### config.mk
export PLATFORM = asap7
export DESIGN_NAME = axi4l_regbank_flat
export DESIGN_NICKNAME = d
export VERILOG_FILES = /design/src/rtl/axi4l_pkg.sv /design/src/rtl/axi4l_regbank_if.sv /design/src/rtl/axi4l_regbank_slot.sv /design/src/rtl/axi4l_regbank.sv /design/src/flat_wrapper.sv
export SDC_FILE = /design/constraint.sdc
export NUM_CORES = 1
export LEC_CHECK = 0
export BUFFER_PORTS_ARGS = -buffer_cell BUFx2_ASAP7_75t_R
export CORE_MARGIN = 1.5
export CORE_UTILIZATION = 53
export CORNER = WC
export DETAILED_ROUTE_END_ITERATION = 12
export PLACE_DENSITY_LB_ADDON = 0.15
export SLEW_MARGIN = 20
export SYNTH_ARGS = -nofsm -noshare
export SYNTH_HDL_FRONTEND = slang
export SYNTH_SLANG_ARGS = --single-unit
### constraint.sdc
# times in ps, capacitances in fF
create_clock -name aclk -period 550 [get_ports aclk]
set_input_delay 55 -clock aclk [delete_from_list [all_inputs] [get_ports aclk]]
set_output_delay 55 -clock aclk [all_outputs]
set_load 0.5 [all_outputs]
### src/rtl/axi4l_pkg.sv
// AXI4-Lite register bank shared definitions.
// Response codes and byte-lane helpers.
package axi4l_pkg;

   localparam logic [1:0] AXI4L_RESP_OKAY   = 2'b00;
   localparam logic [1:0] AXI4L_RESP_SLVERR = 2'b10;

   function automatic int axi4l_lane_bits(input int data_w);
      return $clog2(data_w / 8);
   endfunction

endpackage

### src/rtl/axi4l_regbank_if.sv
// AXI4-Lite bus bundle for the register bank.
// Master drives requests, slave drives ready/response.
interface axi4l_if #(
   parameter int ADDR_W = 4,
   parameter int DATA_W = 32
);
   import axi4l_pkg::*;

   logic                  awvalid;
   logic                  awready;
   logic [ADDR_W-1:0]     awaddr;
   logic [2:0]            awprot;
   logic                  wvalid;
   logic                  wready;
   logic [DATA_W-1:0]     wdata;
   logic [DATA_W/8-1:0]   wstrb;
   logic                  bvalid;
   logic                  bready;
   logic [1:0]            bresp;
   logic                  arvalid;
   logic                  arready;
   logic [ADDR_W-1:0]     araddr;
   logic [2:0]            arprot;
   logic                  rvalid;
   logic                  rready;
   logic [DATA_W-1:0]     rdata;
   logic [1:0]            rresp;

   modport master (
      output awvalid, awaddr, awprot, wvalid, wdata, wstrb,
      output bready, arvalid, araddr, arprot, rready,
      input  awready, wready, bvalid, bresp,
      input  arready, rvalid, rdata, rresp
   );

   modport slave (
      input  awvalid, awaddr, awprot, wvalid, wdata, wstrb,
      input  bready, arvalid, araddr, arprot, rready,
      output awready, wready, bvalid, bresp,
      output arready, rvalid, rdata, rresp
   );

endinterface

### src/rtl/axi4l_regbank_slot.sv
// One bank register: byte-strobe merge and write pulse.
// Read-only slots hold nothing and present zero.
module axi4l_regbank_slot
   import axi4l_pkg::*;
#(
   parameter int                DATA_W  = 32,
   parameter logic [DATA_W-1:0] RST_VAL = '0,
   parameter bit                RO      = 1'b0
) (
   input  logic                clk_i,
   input  logic                rst_n_i,
   input  logic                we_i,
   input  logic [DATA_W-1:0]   wdata_i,
   input  logic [DATA_W/8-1:0] wstrb_i,
   output logic [DATA_W-1:0]   q_o,
   output logic                pulse_o
);

   localparam int NB = DATA_W / 8;

   logic              wen;
   logic [DATA_W-1:0] q_q, q_d;
   logic              pulse_q;

   assign wen = we_i & ~RO;

   always_comb begin
      q_d = q_q;
      for (int b = 0; b < NB; b++) begin
         if (wen && wstrb_i[b]) begin
            q_d[b*8 +: 8] = wdata_i[b*8 +: 8];
         end
      end
   end

   always_ff @(posedge clk_i) begin
      if (!rst_n_i) begin
         q_q     <= RST_VAL;
         pulse_q <= 1'b0;
      end else begin
         q_q     <= q_d;
         pulse_q <= wen;
      end
   end

   assign q_o     = RO ? '0 : q_q;
   assign pulse_o = pulse_q;

endmodule

### src/rtl/axi4l_regbank.sv
// AXI4-Lite slave register bank with strobes and RO slots.
// One write and one read outstanding, paths independent.
module axi4l_regbank
   import axi4l_pkg::*;
#(
   parameter int                NREGS   = 4,
   parameter int                DATA_W  = 32,
   parameter int                ADDR_W  = $clog2(NREGS) + axi4l_lane_bits(DATA_W),
   parameter logic [NREGS-1:0]  RO_MASK = '0,
   parameter logic [DATA_W-1:0] RST_VAL = '0
) (
   input  logic                    aclk,
   input  logic                    areset_n,
   axi4l_if.slave                  axi,
   output logic [NREGS*DATA_W-1:0] regs_o,
   input  logic [NREGS*DATA_W-1:0] ro_i,
   output logic [NREGS-1:0]        wr_pulse_o
);

   localparam int LB = axi4l_lane_bits(DATA_W);

   logic                  aw_set_q, w_set_q, ar_set_q;
   logic [ADDR_W-1:0]     awaddr_q, araddr_q;
   logic [DATA_W-1:0]     wdata_q;
   logic [DATA_W/8-1:0]   wstrb_q;
   logic                  bvalid_q, rvalid_q;
   logic [1:0]            bresp_q, rresp_q, rresp_d;
   logic [DATA_W-1:0]     rdata_q, rdata_d;
   logic                  commit;
   logic [NREGS-1:0]      we;
   logic [DATA_W-1:0]     regs [NREGS];
   int                    widx, ridx;
   logic                  unused;

   assign unused = ^{axi.awprot, axi.arprot};

   assign axi.awready = areset_n & ~aw_set_q;
   assign axi.wready  = areset_n & ~w_set_q;
   assign axi.arready = areset_n & ~ar_set_q;
   assign axi.bvalid  = bvalid_q;
   assign axi.bresp   = bresp_q;
   assign axi.rvalid  = rvalid_q;
   assign axi.rdata   = rdata_q;
   assign axi.rresp   = rresp_q;

   assign commit = aw_set_q & w_set_q & ~bvalid_q;
   assign widx   = int'(awaddr_q >> LB);
   assign ridx   = int'(araddr_q >> LB);

   always_comb begin
      we = '0;
      for (int i = 0; i < NREGS; i++) begin
         we[i] = commit && (widx == i) && !RO_MASK[i];
      end
   end

   for (genvar i = 0; i < NREGS; i++) begin : g_slot
      axi4l_regbank_slot #(
         .DATA_W  (DATA_W),
         .RST_VAL (RST_VAL),
         .RO      (RO_MASK[i])
      ) u_slot (
         .clk_i   (aclk),
         .rst_n_i (areset_n),
         .we_i    (we[i]),
         .wdata_i (wdata_q),
         .wstrb_i (wstrb_q),
         .q_o     (regs[i]),
         .pulse_o (wr_pulse_o[i])
      );
      assign regs_o[i*DATA_W +: DATA_W] = regs[i];
   end

   always_ff @(posedge aclk) begin
      if (!areset_n) begin
         aw_set_q <= 1'b0;
         w_set_q  <= 1'b0;
         awaddr_q <= '0;
         wdata_q  <= '0;
         wstrb_q  <= '0;
         bvalid_q <= 1'b0;
         bresp_q  <= AXI4L_RESP_OKAY;
      end else begin
         if (axi.awvalid && axi.awready) begin
            aw_set_q <= 1'b1;
            awaddr_q <= axi.awaddr;
         end
         if (axi.wvalid && axi.wready) begin
            w_set_q <= 1'b1;
            wdata_q <= axi.wdata;
            wstrb_q <= axi.wstrb;
         end
         if (commit) begin
            bvalid_q <= 1'b1;
            bresp_q  <= (|we) ? AXI4L_RESP_OKAY : AXI4L_RESP_SLVERR;
         end
         if (bvalid_q && axi.bready) begin
            bvalid_q <= 1'b0;
            aw_set_q <= 1'b0;
            w_set_q  <= 1'b0;
         end
      end
   end

   // RO slots read live ro_i; RW slots read the register, pre-commit on a shared edge
   always_comb begin
      rdata_d = '0;
      rresp_d = AXI4L_RESP_SLVERR;
      for (int i = 0; i < NREGS; i++) begin
         if (ridx == i) begin
            rresp_d = AXI4L_RESP_OKAY;
            rdata_d = RO_MASK[i] ? ro_i[i*DATA_W +: DATA_W] : regs[i];
         end
      end
   end

   always_ff @(posedge aclk) begin
      if (!areset_n) begin
         ar_set_q <= 1'b0;
         araddr_q <= '0;
         rvalid_q <= 1'b0;
         rdata_q  <= '0;
         rresp_q  <= AXI4L_RESP_OKAY;
      end else begin
         if (axi.arvalid && axi.arready) begin
            ar_set_q <= 1'b1;
            araddr_q <= axi.araddr;
         end
         if (ar_set_q && !rvalid_q) begin
            rvalid_q <= 1'b1;
            rdata_q  <= rdata_d;
            rresp_q  <= rresp_d;
         end
         if (rvalid_q && axi.rready) begin
            rvalid_q <= 1'b0;
            ar_set_q <= 1'b0;
         end
      end
   end

endmodule

### src/flat_wrapper.sv
// flat-port wrapper written by rule: the top's interface ports become plain ports
module axi4l_regbank_flat import axi4l_pkg::*;
#(
   parameter int                NREGS   = 4,
   parameter int                DATA_W  = 32,
   parameter int                ADDR_W  = $clog2(NREGS) + axi4l_lane_bits(DATA_W),
   parameter logic [NREGS-1:0]  RO_MASK = '0,
   parameter logic [DATA_W-1:0] RST_VAL = '0
)
  (aclk, areset_n, regs_o, ro_i, wr_pulse_o, axi_awvalid, axi_awaddr, axi_awprot, axi_wvalid, axi_wdata, axi_wstrb, axi_bready, axi_arvalid, axi_araddr, axi_arprot, axi_rready, axi_awready, axi_wready, axi_bvalid, axi_bresp, axi_arready, axi_rvalid, axi_rdata, axi_rresp);
  axi4l_if #(.ADDR_W(ADDR_W), .DATA_W(DATA_W)) axi_i ();
  input  logic aclk;
  input  logic areset_n;
  output logic [NREGS*DATA_W-1:0] regs_o;
  input  logic [NREGS*DATA_W-1:0] ro_i;
  output logic [NREGS-1:0] wr_pulse_o;
  input wire logic [$bits(axi_i.awvalid)-1:0] axi_awvalid;
  input wire logic [$bits(axi_i.awaddr)-1:0] axi_awaddr;
  input wire logic [$bits(axi_i.awprot)-1:0] axi_awprot;
  input wire logic [$bits(axi_i.wvalid)-1:0] axi_wvalid;
  input wire logic [$bits(axi_i.wdata)-1:0] axi_wdata;
  input wire logic [$bits(axi_i.wstrb)-1:0] axi_wstrb;
  input wire logic [$bits(axi_i.bready)-1:0] axi_bready;
  input wire logic [$bits(axi_i.arvalid)-1:0] axi_arvalid;
  input wire logic [$bits(axi_i.araddr)-1:0] axi_araddr;
  input wire logic [$bits(axi_i.arprot)-1:0] axi_arprot;
  input wire logic [$bits(axi_i.rready)-1:0] axi_rready;
  output wire logic [$bits(axi_i.awready)-1:0] axi_awready;
  output wire logic [$bits(axi_i.wready)-1:0] axi_wready;
  output wire logic [$bits(axi_i.bvalid)-1:0] axi_bvalid;
  output wire logic [$bits(axi_i.bresp)-1:0] axi_bresp;
  output wire logic [$bits(axi_i.arready)-1:0] axi_arready;
  output wire logic [$bits(axi_i.rvalid)-1:0] axi_rvalid;
  output wire logic [$bits(axi_i.rdata)-1:0] axi_rdata;
  output wire logic [$bits(axi_i.rresp)-1:0] axi_rresp;
  assign axi_i.awvalid = axi_awvalid;
  assign axi_i.awaddr = axi_awaddr;
  assign axi_i.awprot = axi_awprot;
  assign axi_i.wvalid = axi_wvalid;
  assign axi_i.wdata = axi_wdata;
  assign axi_i.wstrb = axi_wstrb;
  assign axi_i.bready = axi_bready;
  assign axi_i.arvalid = axi_arvalid;
  assign axi_i.araddr = axi_araddr;
  assign axi_i.arprot = axi_arprot;
  assign axi_i.rready = axi_rready;
  assign axi_awready = axi_i.awready;
  assign axi_wready = axi_i.wready;
  assign axi_bvalid = axi_i.bvalid;
  assign axi_bresp = axi_i.bresp;
  assign axi_arready = axi_i.arready;
  assign axi_rvalid = axi_i.rvalid;
  assign axi_rdata = axi_i.rdata;
  assign axi_rresp = axi_i.rresp;
  axi4l_regbank #(.NREGS(NREGS), .DATA_W(DATA_W), .ADDR_W(ADDR_W), .RO_MASK(RO_MASK), .RST_VAL(RST_VAL)) u_core (.aclk(aclk), .areset_n(areset_n), .axi(axi_i), .regs_o(regs_o), .ro_i(ro_i), .wr_pulse_o(wr_pulse_o));
endmodule
# Word-level counts from Yosys, hierarchy flattened
# Index checks and enable logic that the tools add are counted.
totals:
  mem_bits_rw: 0
  romBits: 0
  register_bits: 217
  latchBits: 0
  word_cells: 89
  n_memories: 0
op_classes:
  shifts: 0
  n_mul: 0
  div_mod_pow: 0
  n_addsub: 0
  n_mux: 9
  n_eq_ne: 6
  reduce_logical: 32
  magnitude_cmp: 0
  bitwise: 10
op_table:
  columns: ["cell", "count"]
  rows:
  - ["$mux W32", 4]
  - ["$logic_not A32 Y1", 2]
  - ["$logic_and A1 B1 Y1", 26]
  - ["$mux W2", 5]
  - ["$eq A2 B2 Y1 const B", 4]
  - ["$and A1 B1 Y1", 5]
  - ["$not A1 Y1", 5]
  - ["$eq A2 B1 Y1 const B", 2]
  - ["$reduce_or A2 Y1", 2]
  - ["$reduce_or A4 Y1", 1]
  - ["$logic_not A1 Y1", 1]

# Longest topological paths before layout
# Gate-level depths: netlist (run 1).
depth:
  word_depth: 5
  depth_mapped: 9
  ltp_nobuf: 4

# By module
# Synthesis (run 1) repeated with hierarchy kept, for this count alone.
unflattened:
  hier_cells: 1244
  hier_area_um2: 155.160
modules_own_cells:
  columns: ["module", "cells_each", "area_per_inst_um2", "instances", "seq_area_each_um2"]
  rows:
  - ["axi4l_regbank_slot", 177, 23.066, 4, 9.623]
  - ["axi4l_regbank", 536, 62.898, 1, 22.745]

# Least setup slack after synthesis (run 1)
# OpenSTA, ideal clock, no wires.
synth_path:
  kind: "register to register"
  start: "reg u_core.aw_set_q"
  end: "reg u_core.g_slot[3].u_slot.q_q[13]"
  path_slack_ps: 141.4
  required_ps: 523.2
  path_stages_with_launch: 8
  synth_period_minus_slack_ps: 408.6
  setup_ps: 26.8
  arrival_time_ps: 381.7
  cell_sequence: "DFFHQNx1 -> OR3x2 -> OR4x1 -> BUFx6f -> BUFx12f -> NAND2x1 -> OA211x2 -> BUFx6f"
synth_between:
  elab_chain_len: 4
synth_rtl:
  columns: ["item", "line", "source"]
  rows:
  - ["start, declared", "axi4l_regbank.sv:22", "logic aw_set_q, w_set_q, ar_set_q;"]
  - ["start signal, assigned", "axi4l_regbank.sv:76", "aw_set_q <= 1'b0;"]
  - ["start signal, assigned", "axi4l_regbank.sv:85", "aw_set_q <= 1'b1;"]
  - ["start signal, assigned", "axi4l_regbank.sv:99", "aw_set_q <= 1'b0;"]
  - ["$and A1 B1 Y1 (2 in a row)", "axi4l_regbank.sv:46", "assign commit = aw_set_q & w_set_q & ~bvalid_q;"]
  - ["$logic_and A1 B1 Y1", "axi4l_regbank.sv:53", "we[i] = commit && (widx == i) && !RO_MASK[i];"]
  - ["$logic_and A1 B1 Y1", "axi4l_regbank_slot.sv:30", "if (wen && wstrb_i[b]) begin"]
  - ["end signal, assigned", "axi4l_regbank_slot.sv:41", "q_q <= q_d;"]
  - ["end, declared", "axi4l_regbank_slot.sv:22", "logic [DATA_W-1:0] q_q, q_d;"]
# Every way passes these cells.
# A chain may end at the register's enable or synchronous reset.

# Worst setup path after layout (run 1)
layout_path:
  start: "reg u_core.bvalid_q (netlist: u_core.axi.bvalid)"
  end: "reg u_core.g_slot[0].u_slot.q_q[9]"
layout_between:
  elab_chain_len: 4
layout_rtl:
  columns: ["item", "line", "source"]
  rows:
  - ["start, declared", "axi4l_regbank.sv:26", "logic bvalid_q, rvalid_q;"]
  - ["start signal, assigned", "axi4l_regbank.sv:81", "bvalid_q <= 1'b0;"]
  - ["start signal, assigned", "axi4l_regbank.sv:94", "bvalid_q <= 1'b1;"]
  - ["start signal, assigned", "axi4l_regbank.sv:98", "bvalid_q <= 1'b0;"]
  - ["$not A1 Y1", "axi4l_regbank.sv:46", null]
  - ["$and A1 B1 Y1", "axi4l_regbank.sv:46", null]
  - ["$logic_and A1 B1 Y1", "axi4l_regbank.sv:53", null]
  - ["$logic_and A1 B1 Y1", "axi4l_regbank_slot.sv:30", null]
  - ["end signal, assigned", "axi4l_regbank_slot.sv:41", null]
  - ["end, declared", "axi4l_regbank_slot.sv:22", null]
# Every way passes these cells.

==> flow_metrics.env, run 1 <==
export IMPL_status="completed"
export IMPL_fin_cells=1535
export IMPL_slew_headroom_pct=24.9
export IMPL_gp_congestion=0.533
export IMPL_ys_ff_latch=210
export IMPL_swShare_pct=23.1
export IMPL_setup_worst_path_class="reg -> reg"
export IMPL_fin_skew_ps=9.88
export IMPL_syn_avg_cell_area_um2=0.123
export IMPL_cts_root_buffer="BUFx4"
export IMPL_die_x_um=20.0
export IMPL_yosysWarnings=1
export IMPL_crit_chain="NAND2x1 -> OR4x1 -> BUFx3 -> BUFx3 -> NAND2x1 -> OA211x2"
export IMPL_wirelength_mm=3.31
export IMPL_grt_start_max_net_pins=71
export IMPL_synth_seq_area_share_pct=39.8
export IMPL_boundaryPins=358
export IMPL_dp_cells=1354
export IMPL_min_period_ps=462
export IMPL_drv_cap=0
export IMPL_nets=1578
export IMPL_seq_power_share_pct=49.7
export IMPL_ant_nets=0
export IMPL_clk_path_buf_depth=3
export IMPL_crit_reg2reg_launch="u_core.axi.bvalid"
export IMPL_timing_final_crit_share_pct=84.1
export IMPL_clk_latency_ps=140
export IMPL_grt_use_total_pct=9.53
export IMPL_r2r_slack_ps=88
export IMPL_first_iter_violations=312
export IMPL_area_growth_pct=7.69
export IMPL_p_int_uw=587
export IMPL_port_buffers=216
export IMPL_cts_buffers=26
export IMPL_slowest_stage="DFFHQNx1"
export IMPL_synth_common_cells="229 x OA211x2, 210 x DFFHQNx1, 210 x INVx1, 201 x NAND2x1, 128 x BUFx2"
export IMPL_die_h_um=20.0
export IMPL_path_clk_slew_ps=22
export IMPL_cts_sinks=210
export IMPL_start_kind="flip-flop"
export IMPL_worst_hold_slack_ps=8.82
export IMPL_min_path_type="in -> reg"
export IMPL_cp_top_family="simple AND/OR/NAND/NOR gates"
export IMPL_yosysTopAreaCell="DFFHQNx1"
export IMPL_combPwrFrac_pct=12.6
export IMPL_hold_violations=0
export IMPL_async_flop_share_pct=0
export IMPL_antenna_cells=0
export IMPL_setup_tns_ps=0
export IMPL_crit_arrival_ps=577
export IMPL_critPathLaunch="u_core.axi.bvalid"
export IMPL_drc=0
export IMPL_synth_top_area_share_pct=39.8
export IMPL_p_leak_nw=2400
export IMPL_syn_inst=1254
export IMPL_tritoncts="built"
export IMPL_detail_route_wl_per_cell_um=2.16
export IMPL_yosysMostFrequentCell="OA211x2"
export IMPL_switching_power_uw=177
export IMPL_multi_input_area_um2=57.2
export IMPL_rows=62
export IMPL_via_per_inst=6.98
export IMPL_syn_cell_area_um2=154
export IMPL_power_share_clock_pct=37.7
export IMPL_grt_overflow=0
export IMPL_finalSetupViolCount=0
export IMPL_cp_max_fo=8
export IMPL_min_from="axi_rready"
export IMPL_grt_pass1_wl_mm=5.02
export IMPL_num_vias=10700
export IMPL_synthTopCellsByArea="DFFHQNx1 40%, OA211x2 17%, NAND2x1 11%"
export IMPL_htree_levels=1
export IMPL_critical_path_buf_inv_count=2
export IMPL_drtPass1Iterations=4
export IMPL_synth_cell_types=24
export IMPL_fmax_ghz=2.16
export IMPL_grt_pass1_vias=9468
export IMPL_ff_latch_area_um2=61.3
export IMPL_initial_core_util_pct=54.0
export IMPL_crit_required_ps=665
export IMPL_ir_drop_mv=1.71
export IMPL_num_fill_cells=1584
export IMPL_max_stage_delay_ps=127
export IMPL_cp_end_kind="flip-flop"
export IMPL_worst_pin_slew_ps=240
export IMPL_rsz0062_at_grt="false"
export IMPL_drive_above_1_share_pct=47.1
export IMPL_cts_setup_buffers=0
export IMPL_ys_flop_type="DFFHQNx1"
export IMPL_hpwl_mm=2.19
export IMPL_core_area_um2=285
export IMPL_maxSlewViolCount=0
export IMPL_die_area_um2=401
export IMPL_powerDensity_nw_per_um2=4630
==> area by class of cell <==
cell class,count,area share (%)
sequential,210,37.0
multi-input combinational,570,34.5
timing repair buffer,371,16.7
inverter,211,5.61
clock buffer,45,3.83
tap,124,2.18
tie,3,0.0793
clock inverter,1,0.0440
==> final timing paths <==
check                                                  endpoint  depth (start not counted)
worst max-delay path             u_core.g_slot[0].u_slot.q_o[9]                          6
worst min-delay path                          u_core.axi.rvalid                          5
worst max register to register   u_core.g_slot[0].u_slot.q_o[9]                          6
worst min register to register  u_core.g_slot[1].u_slot.pulse_o                          1
==> cell families after synthesis <==
| group | Yosys count | share of synthesized area, % |
|---|---|---|
| simple gates | 298 | 17.3 |
| flops | 210 | 39.8 |
| other cells | 1 | 0.0284 |
| buf+inv | 473 | 22.9 |
| compound gates | 272 | 19.9 |
==> layout by cell type, fill, tap and decap left out, types with 2 or more instances in the layout <==
cell type and instances:
INVx1 209, OA211x2 229, BUFx2 365, AND3x1 37, BUFx4 3, AO21x1 36
OR5x1 4, OA21x2 7, BUFx4f 6, BUFx8 24, AND2x2 5, BUFx3 8
BUFx10 2, NAND2x1 201, AND4x1 2, BUFx5 3, BUFx6f 5, OR4x1 8
DFFHQNx1 208, AND5x1 2, OR3x1 35, TIELOx1 3
==> what timing repair did <==
action | CTS | global route
gates resized for setup | 0 | 0
hold buffers | 128 | 3
endpoints found under the hold margin | 49 | 5
==> power groups by stage <==
stage          Sequential, mW  Combinational [mW]  Clock [mW]
2_1_floorplan           0.391              0.0736           0
3_3_place_gp            0.393              0.0829           0
3_5_place_dp            0.393              0.0832           0
4_1_cts                 0.381              0.0964       0.291
5_1_grt                 0.381               0.102       0.303
6_report                0.381              0.0969       0.289
==> worst reg2reg max path: stages, from the launching register on <==
cell      delay [ps]
DFFHQNx1         127
NAND2x1           55
OR4x1             96
BUFx3             56
BUFx3             43
NAND2x1           19
OA211x2           41
==> layer usage <==
layer | up-vias | track usage, % | wire length (um) | share of wire, %
M1 | 4194 | - | - | -
M4 | 158 | 2.72 | 303 | 9.1
M7 | - | 0 | 0 | 0
M3 | 646 | 18.9 | 1550 | 47
M6 | 0 | 0 | 2 | 0.060
M2 | 5715 | 22.5 | 1320 | 40
M5 | 3 | 2.29 | 136 | 4.1
==> flip-flops by register name, indices dropped and copies added (netlist names) <==
| signal | cells |
|---|---|
| u_core.wstrb_q | 4 |
| u_core.wdata_q | 32 |
| u_core.axi.bresp | 1 |
| u_core.g_slot.u_slot.pulse_o | 4 |
| u_core.axi.bvalid | 1 |
| u_core.araddr_q | 2 |
| u_core.ar_set_q | 1 |
| u_core.aw_set_q | 1 |
| u_core.g_slot.u_slot.q_o | 128 |
| u_core.axi.rvalid | 1 |
| u_core.axi.rdata | 32 |
| u_core.awaddr_q | 2 |
| u_core.w_set_q | 1 |
==> per-stage QoR <==
stage                     power (mW)  worst slack [ps]  area [um2]  utilization, %
after global placement         0.476               107         149            52.4
after CTS                      0.768              99.6         165            57.9
final                          0.766              87.6         166            58.1
after detailed placement       0.476               106         149            52.4
after floorplan                0.465               141         154               -
after global routing           0.787              69.7         166            58.1
Note: power is estimated with default switching activity, not from simulation.
==> run 2: changes to the inputs <==
Settings changed: ABC_AREA set to 1, CORE_UTILIZATION 53 to 54.
Clock period 550 ps to 450 ps, I/O delays scaled along.
==> run 2 against run 1 <==
- sequential cell count is the same
- maximum frequency increased by 7.6%
- synthesized area is 5.7% higher
- die area grew 3.2%
- non-clock buffer count rose by 30
- sequential power increased by 22%
- largest cell class is now multi-input gates
- largest power group unchanged
- worst hold slack better by 5.0 ps
- synthesized cell count shrank 4.7%
- clock power rose by 20%
- setup slack worse by 67 ps
==> flow_metrics.env, run 2 <==
export IMPL_tritoncts="built"
export IMPL_async_flop_share_pct=0
export IMPL_cp_common_cell="BUFx2"
export IMPL_setup_worst_path_class="reg -> reg"
export IMPL_cp_end_kind="flip-flop"
export IMPL_start_kind="flip-flop"
export IMPL_combPwrFrac_pct=15.1
export IMPL_cts_setup_buffers=0
export IMPL_min_period_ps=430
export IMPL_hold_end="u_core.wdata_q[27]"
export IMPL_slew_headroom_pct=27.1
export IMPL_cts_buffers=26
export IMPL_min_from="axi_wdata[27]"
export IMPL_clk_latency_ps=141
export IMPL_cts_sinks=210
export IMPL_status="completed"
export IMPL_cp_max_fo=36
export IMPL_synth_cell_types=26
export IMPL_drtPass1Iterations=4
export IMPL_dp_cells=1480
export IMPL_antenna_cells=0
export IMPL_syn_inst=1195
export IMPL_p_leak_nw=2470
export IMPL_swShare_pct=26.2
export IMPL_die_x_um=20.3
export IMPL_ir_drop_mv=2.08
export IMPL_syn_cell_area_um2=162
export IMPL_grt_pass1_vias=11000
export IMPL_r2r_slack_ps=20
export IMPL_grt_start_max_net_pins=47
export IMPL_multi_input_area_um2=80.1
export IMPL_ant_nets=0
export IMPL_yosysMostFrequentCell="DFFHQNx1"
export IMPL_largest_reg_flops=128
export IMPL_max_stage_delay_ps=124
export IMPL_powerDensity_nw_per_um2=4940
export IMPL_synthTopCellsByArea="DFFHQNx1 38%, NAND3x1 13%, AOI21x1 12%"
export IMPL_die_h_um=20.3
export IMPL_wirelength_mm=3.93
export IMPL_port_buffers=216
export IMPL_drc=0
export IMPL_via_per_inst=7.13
export IMPL_area_growth_pct=18.9
export IMPL_rsz0062_at_grt="false"
export IMPL_synth_common_cells="210 x DFFHQNx1, 162 x AOI21x1, 151 x INVx1, 128 x NAND3x1, 128 x OAI21x1"
export IMPL_num_fill_cells=1592
export IMPL_power_share_clock_pct=36.5
export IMPL_seq_power_share_pct=48.4
export IMPL_holdPathStages=5
export IMPL_ff_latch_area_um2=61.3
export IMPL_drv_cap=0
export IMPL_crit_reg2reg_launch="u_core.w_set_q"
export IMPL_drive_above_1_share_pct=39.4
export IMPL_grt_use_total_pct=11.2
export IMPL_yosysWarnings=1
export IMPL_synth_top_area_share_pct=37.7
export IMPL_nets=1705
export IMPL_hpwl_mm=2.62
export IMPL_clk_path_buf_depth=3
export IMPL_final_cell_mix="383 x BUFx2, 206 x DFFHQNx1, 162 x AOI21x1"
export IMPL_rows=63
export IMPL_ys_ff_latch=210
export IMPL_cts_root_buffer="BUFx4"
export IMPL_detail_route_wl_per_cell_um=2.36
export IMPL_setup_tns_ps=0
export IMPL_p_int_uw=703
export IMPL_crit_arrival_ps=548
export IMPL_reg2reg_depth=4
export IMPL_final_common_cell="BUFx2"
export IMPL_htree_levels=1
export IMPL_fmax_ghz=2.33
export IMPL_worst_pin_slew_ps=233
export IMPL_timing_final_crit_share_pct=95.5
export IMPL_initial_core_util_pct=55.1
export IMPL_yosysTopAreaCell="DFFHQNx1"
export IMPL_core_area_um2=295
export IMPL_finalSetupViolCount=0
export IMPL_hold_violations=0
export IMPL_crit_chain="AND3x1 -> BUFx2 -> AO21x1 -> BUFx2"
export IMPL_num_vias=11900
export IMPL_switching_power_uw=250
export IMPL_maxSlewViolCount=0
export IMPL_crit_required_ps=568
export IMPL_fin_skew_ps=10.9
export IMPL_first_iter_violations=171
export IMPL_fin_cells=1665
export IMPL_syn_avg_cell_area_um2=0.136
export IMPL_ys_flop_type="DFFHQNx1"
export IMPL_grt_pass1_wl_mm=5.89
export IMPL_path_clk_slew_ps=23
export IMPL_boundaryPins=358
export IMPL_slowest_stage="BUFx2"
export IMPL_die_area_um2=414
export IMPL_gp_congestion=0.542
export IMPL_reg2reg_to="u_core.wdata_q[4]"
export IMPL_min_path_type="in -> reg"
export IMPL_grt_overflow=0
export IMPL_synth_seq_area_share_pct=37.7
[run 2: changes by cell type after synthesis, moves of 66 or more]
cell,change
AOI21x1,+162
INVx2,+66
NAND2x1,-201
NAND3x1,+128
OA211x2,-229
OAI21x1,+128
[run 2: worst max path at each step]
stage                        from                               to  cells past startpoint
4_1_cts            u_core.w_set_q                u_core.wdata_q[0]                      4
2_1_floorplan  u_core.awaddr_q[3]  u_core.g_slot[2].u_slot.q_o[31]                      6
3_5_place_dp      u_core.aw_set_q   u_core.g_slot[2].u_slot.q_o[3]                      6
6_report           u_core.w_set_q                u_core.wdata_q[4]                      4
3_3_place_gp      u_core.aw_set_q   u_core.g_slot[2].u_slot.q_o[1]                      6
5_1_grt            u_core.w_set_q                u_core.wdata_q[3]                      4
[run 2: cell type report]
class,count,area share (%)
timing repair buffer,401,16.0
clock buffer,47,3.24
multi-input combinational,659,41.4
inverter,219,5.64
tie,3,0.0679
sequential,210,31.7
tap,126,1.90
[run 2: routing by layer]
layer | vias up | track usage [%] | wire (um)
M7 | - | 0 | 0
M6 | 0 | 0 | 0
M5 | 0 | 2.26 | 142
M4 | 156 | 3.34 | 427
M3 | 676 | 23.2 | 1910
M2 | 6445 | 25.5 | 1450
M1 | 4591 | - | -
[run 2: metrics by stage]
stage	utilization [%]	worst slack [ps]	power (mW)	hold slack (ps)	area [um2]
finish	65.5	20.2	0.955	13.8	193
detailed placement	60.0	55.7	0.604	83.5	177
floorplan	-	86.0	0.578	57.7	163
CTS	65.5	31.8	0.956	0.859	193
global placement	60.0	58.7	0.604	83.2	177
global route	65.5	8.56	0.980	4.58	193
[run 2: cell families (layout without fill, tap and decap cells)]
group / after synthesis / after routing / synth area share (%)
AOI/OAI and AO/OA: 459 / 459 / 31.7
DFF: 210 / 210 / 37.7
other: 1 / 3 / 0.0269
and+or+nand+nor: 200 / 200 / 17.6
buffers and inverters: 325 / 667 / 13.0
[run 2: timing repair]
| action | in CTS | in global routing |
|---|---|---|
| hold endpoints to repair | 47 | 2 |
| hold buffers | 137 | 1 |
| resized for setup | 0 | 0 |
[run 2: power groups by stage]
stage	Combinational, mW	Clock, mW	Sequential (mW)
global placement	0.127	0	0.477
floorplan	0.102	0	0.476
detailed placement	0.127	0	0.477
finish	0.145	0.348	0.463
global route	0.151	0.366	0.463
CTS	0.144	0.349	0.463
[run 2: worst max-delay path, delay by kind of cell (launching register included)]
family                 cells  cell delay (ps)
AOI/OAI and AO/OA          1               59
DFF                        1              120
and+or+nand+nor            1               65
buffers and inverters      2              151
==> run 3: changes to the inputs <==
--- a/config.mk
+++ b/config.mk
@@ -9,4 +9,5 @@
 export BUFFER_PORTS_ARGS = -buffer_cell BUFx2_ASAP7_75t_R
+export CAP_MARGIN = 20
 export CORE_MARGIN = 1.5
-export CORE_UTILIZATION = 54
+export CORE_UTILIZATION = 55
 export CORNER = WC
==> constraint.sdc (replaced) <==
# times in ps, capacitances in fF
create_clock -name aclk -period 540 [get_ports aclk]
set_input_delay 81 -clock aclk [delete_from_list [all_inputs] [get_ports aclk]]
set_output_delay 81 -clock aclk [all_outputs]
set_load 0.5 [all_outputs]
==> run 3 against run 2 <==
- sequential cell count stayed put
- worst hold slack better by 8.4 ps
- via count is 0.99% lower
- critical path depth rose by 2
- maximum frequency fell by 5.9%
- sequential power fell by 17%
- sequential share of layout area grew 0.57 points
- non-clock buffer count decreased by 46
- die area fell by 1.5%
- power decreased by 16%
- largest power group unchanged
==> flow_metrics.env, run 3 (synthesis gave the netlist of run 2 again) <==
export IMPL_final_common_cell="BUFx2"
export IMPL_fmax_ghz=2.19
export IMPL_cp_max_fo=13
export IMPL_crit_arrival_ps=584
export IMPL_path_clk_slew_ps=23
export IMPL_grt_start_max_net_pins=37
export IMPL_tritoncts="built"
export IMPL_setup_tns_ps=0
export IMPL_drtPass1Iterations=4
export IMPL_rows=63
export IMPL_cts_setup_buffers=0
export IMPL_combPwrFrac_pct=14.3
export IMPL_reg2reg_to="u_core.g_slot[2].u_slot.q_o[12]"
export IMPL_detail_route_wl_per_cell_um=2.46
export IMPL_clk_latency_ps=143
export IMPL_drc=0
export IMPL_grt_pass1_vias=10800
export IMPL_initial_core_util_pct=55.6
export IMPL_slew_headroom_pct=25.1
export IMPL_drv_cap=0
export IMPL_num_fill_cells=1577
export IMPL_holdPathStages=4
export IMPL_area_growth_pct=16.8
export IMPL_grt_use_total_pct=11.5
export IMPL_cts_buffers=27
export IMPL_core_area_um2=292
export IMPL_hold_end="u_core.wdata_q[24]"
export IMPL_swShare_pct=26.1
export IMPL_min_period_ps=457
export IMPL_drive_above_1_share_pct=37.6
export IMPL_switching_power_uw=210
export IMPL_seq_power_share_pct=48.0
export IMPL_nets=1660
export IMPL_rsz0062_at_grt="false"
export IMPL_fin_skew_ps=11.4
export IMPL_via_per_inst=7.26
export IMPL_maxSlewViolCount=0
export IMPL_grt_pass1_wl_mm=6.02
export IMPL_setup_worst_path_class="reg -> reg"
export IMPL_gp_congestion=0.533
export IMPL_p_int_uw=592
export IMPL_largest_reg_flops=128
export IMPL_ir_drop_mv=2.10
export IMPL_min_path_type="in -> reg"
export IMPL_r2r_slack_ps=83
export IMPL_die_x_um=20.2
export IMPL_first_iter_violations=203
export IMPL_min_from="axi_wdata[24]"
export IMPL_wirelength_mm=3.98
export IMPL_worst_pin_slew_ps=240
export IMPL_reg2reg_depth=6
export IMPL_power_share_clock_pct=37.7
export IMPL_finalSetupViolCount=0
export IMPL_final_area_um2=190
export IMPL_port_buffers=216
export IMPL_p_leak_nw=2390
export IMPL_status="completed"
export IMPL_hold_violations=0
export IMPL_placed_area_um2=176
export IMPL_die_area_um2=408
export IMPL_cts_resized=0
export IMPL_boundaryPins=358
export IMPL_ant_nets=0
export IMPL_crit_required_ps=667
export IMPL_clk_path_buf_depth=3
export IMPL_critPathLaunch="u_core.awaddr_q[3]"
export IMPL_start_kind="flip-flop"
export IMPL_cp_end_kind="flip-flop"
export IMPL_die_h_um=20.2
export IMPL_num_vias=11800
export IMPL_cts_root_buffer="BUFx4"
export IMPL_grt_overflow=0
export IMPL_powerDensity_nw_per_um2=4240
export IMPL_htree_levels=1
export IMPL_crit_reg2reg_launch="u_core.awaddr_q[3]"
export IMPL_final_cell_mix="340 x BUFx2, 206 x DFFHQNx1, 162 x AOI21x1"
export IMPL_antenna_cells=0
export IMPL_hpwl_mm=2.64
export IMPL_cts_sinks=210
export IMPL_timing_final_crit_share_pct=84.6
==> run 3: worst max-delay path: stages, from the launching register on <==
cell	delay [ps]
DFFHQNx1	150
INVx6	42
NAND3x2	43
NOR2x2	61
BUFx3	79
NAND3x1	39
AOI21x1	24
==> run 3: stage by stage <==
stage               std cells  setup WS (ps)  total power, mW  hold slack [ps]  utilization [%]
floorplan                1197            176            0.482             88.1                -
global placement         1472           99.3            0.503             89.5             60.2
detailed placement       1472           96.5            0.503             89.8             60.2
CTS                      1614           82.5            0.804            0.684             64.8
global route             1619           68.6            0.824             12.8             65.0
finish                   1619           83.0            0.805             22.2             65.0
==> run 3: worst max path at each step <==
stage                                 endpoint  slack, ps  cells past startpoint
2_1_floorplan  u_core.g_slot[2].u_slot.q_o[31]        176                      6
5_1_grt        u_core.g_slot[2].u_slot.q_o[12]         69                      6
4_1_cts        u_core.g_slot[2].u_slot.q_o[12]         83                      6
6_report       u_core.g_slot[2].u_slot.q_o[12]         83                      6
3_5_place_dp    u_core.g_slot[2].u_slot.q_o[2]         97                      6
3_3_place_gp   u_core.g_slot[2].u_slot.q_o[13]         99                      6
==> run 3: area by class of cell <==
cell class                 instances  area, um2  area share, %
clock buffer                      47       6.59           3.47
inverter                         219       10.9           5.74
multi-input combinational        659       80.1           42.2
sequential                       210       61.3           32.3
tap                              126       3.67           1.94
tie                                3      0.131         0.0691
timing repair buffer             355       27.2           14.3
==> run 3: power by group through the flow <==
stage	Clock [mW]	Combinational [mW]	Sequential, mW
after floorplan	0	0.0852	0.397
after global placement	0	0.105	0.398
after detailed placement	0	0.105	0.398
after CTS	0.304	0.114	0.386
after global routing	0.317	0.121	0.386
final	0.303	0.115	0.386
==> run 3: repair_timing <==
action | in CTS | in global routing
hold buffers | 95 | 3
hold endpoints to repair | 45 | 3
setup endpoints to repair | 0 | 0
==> run 3: routing by layer <==
metal,wire length [um],share of wire (%),track usage (%)
M6,0,0,0
M5,118,3.0,1.96
M7,0,0,0
M2,1460,37,25.7
M4,431,11,3.58
M3,1970,50,24.5
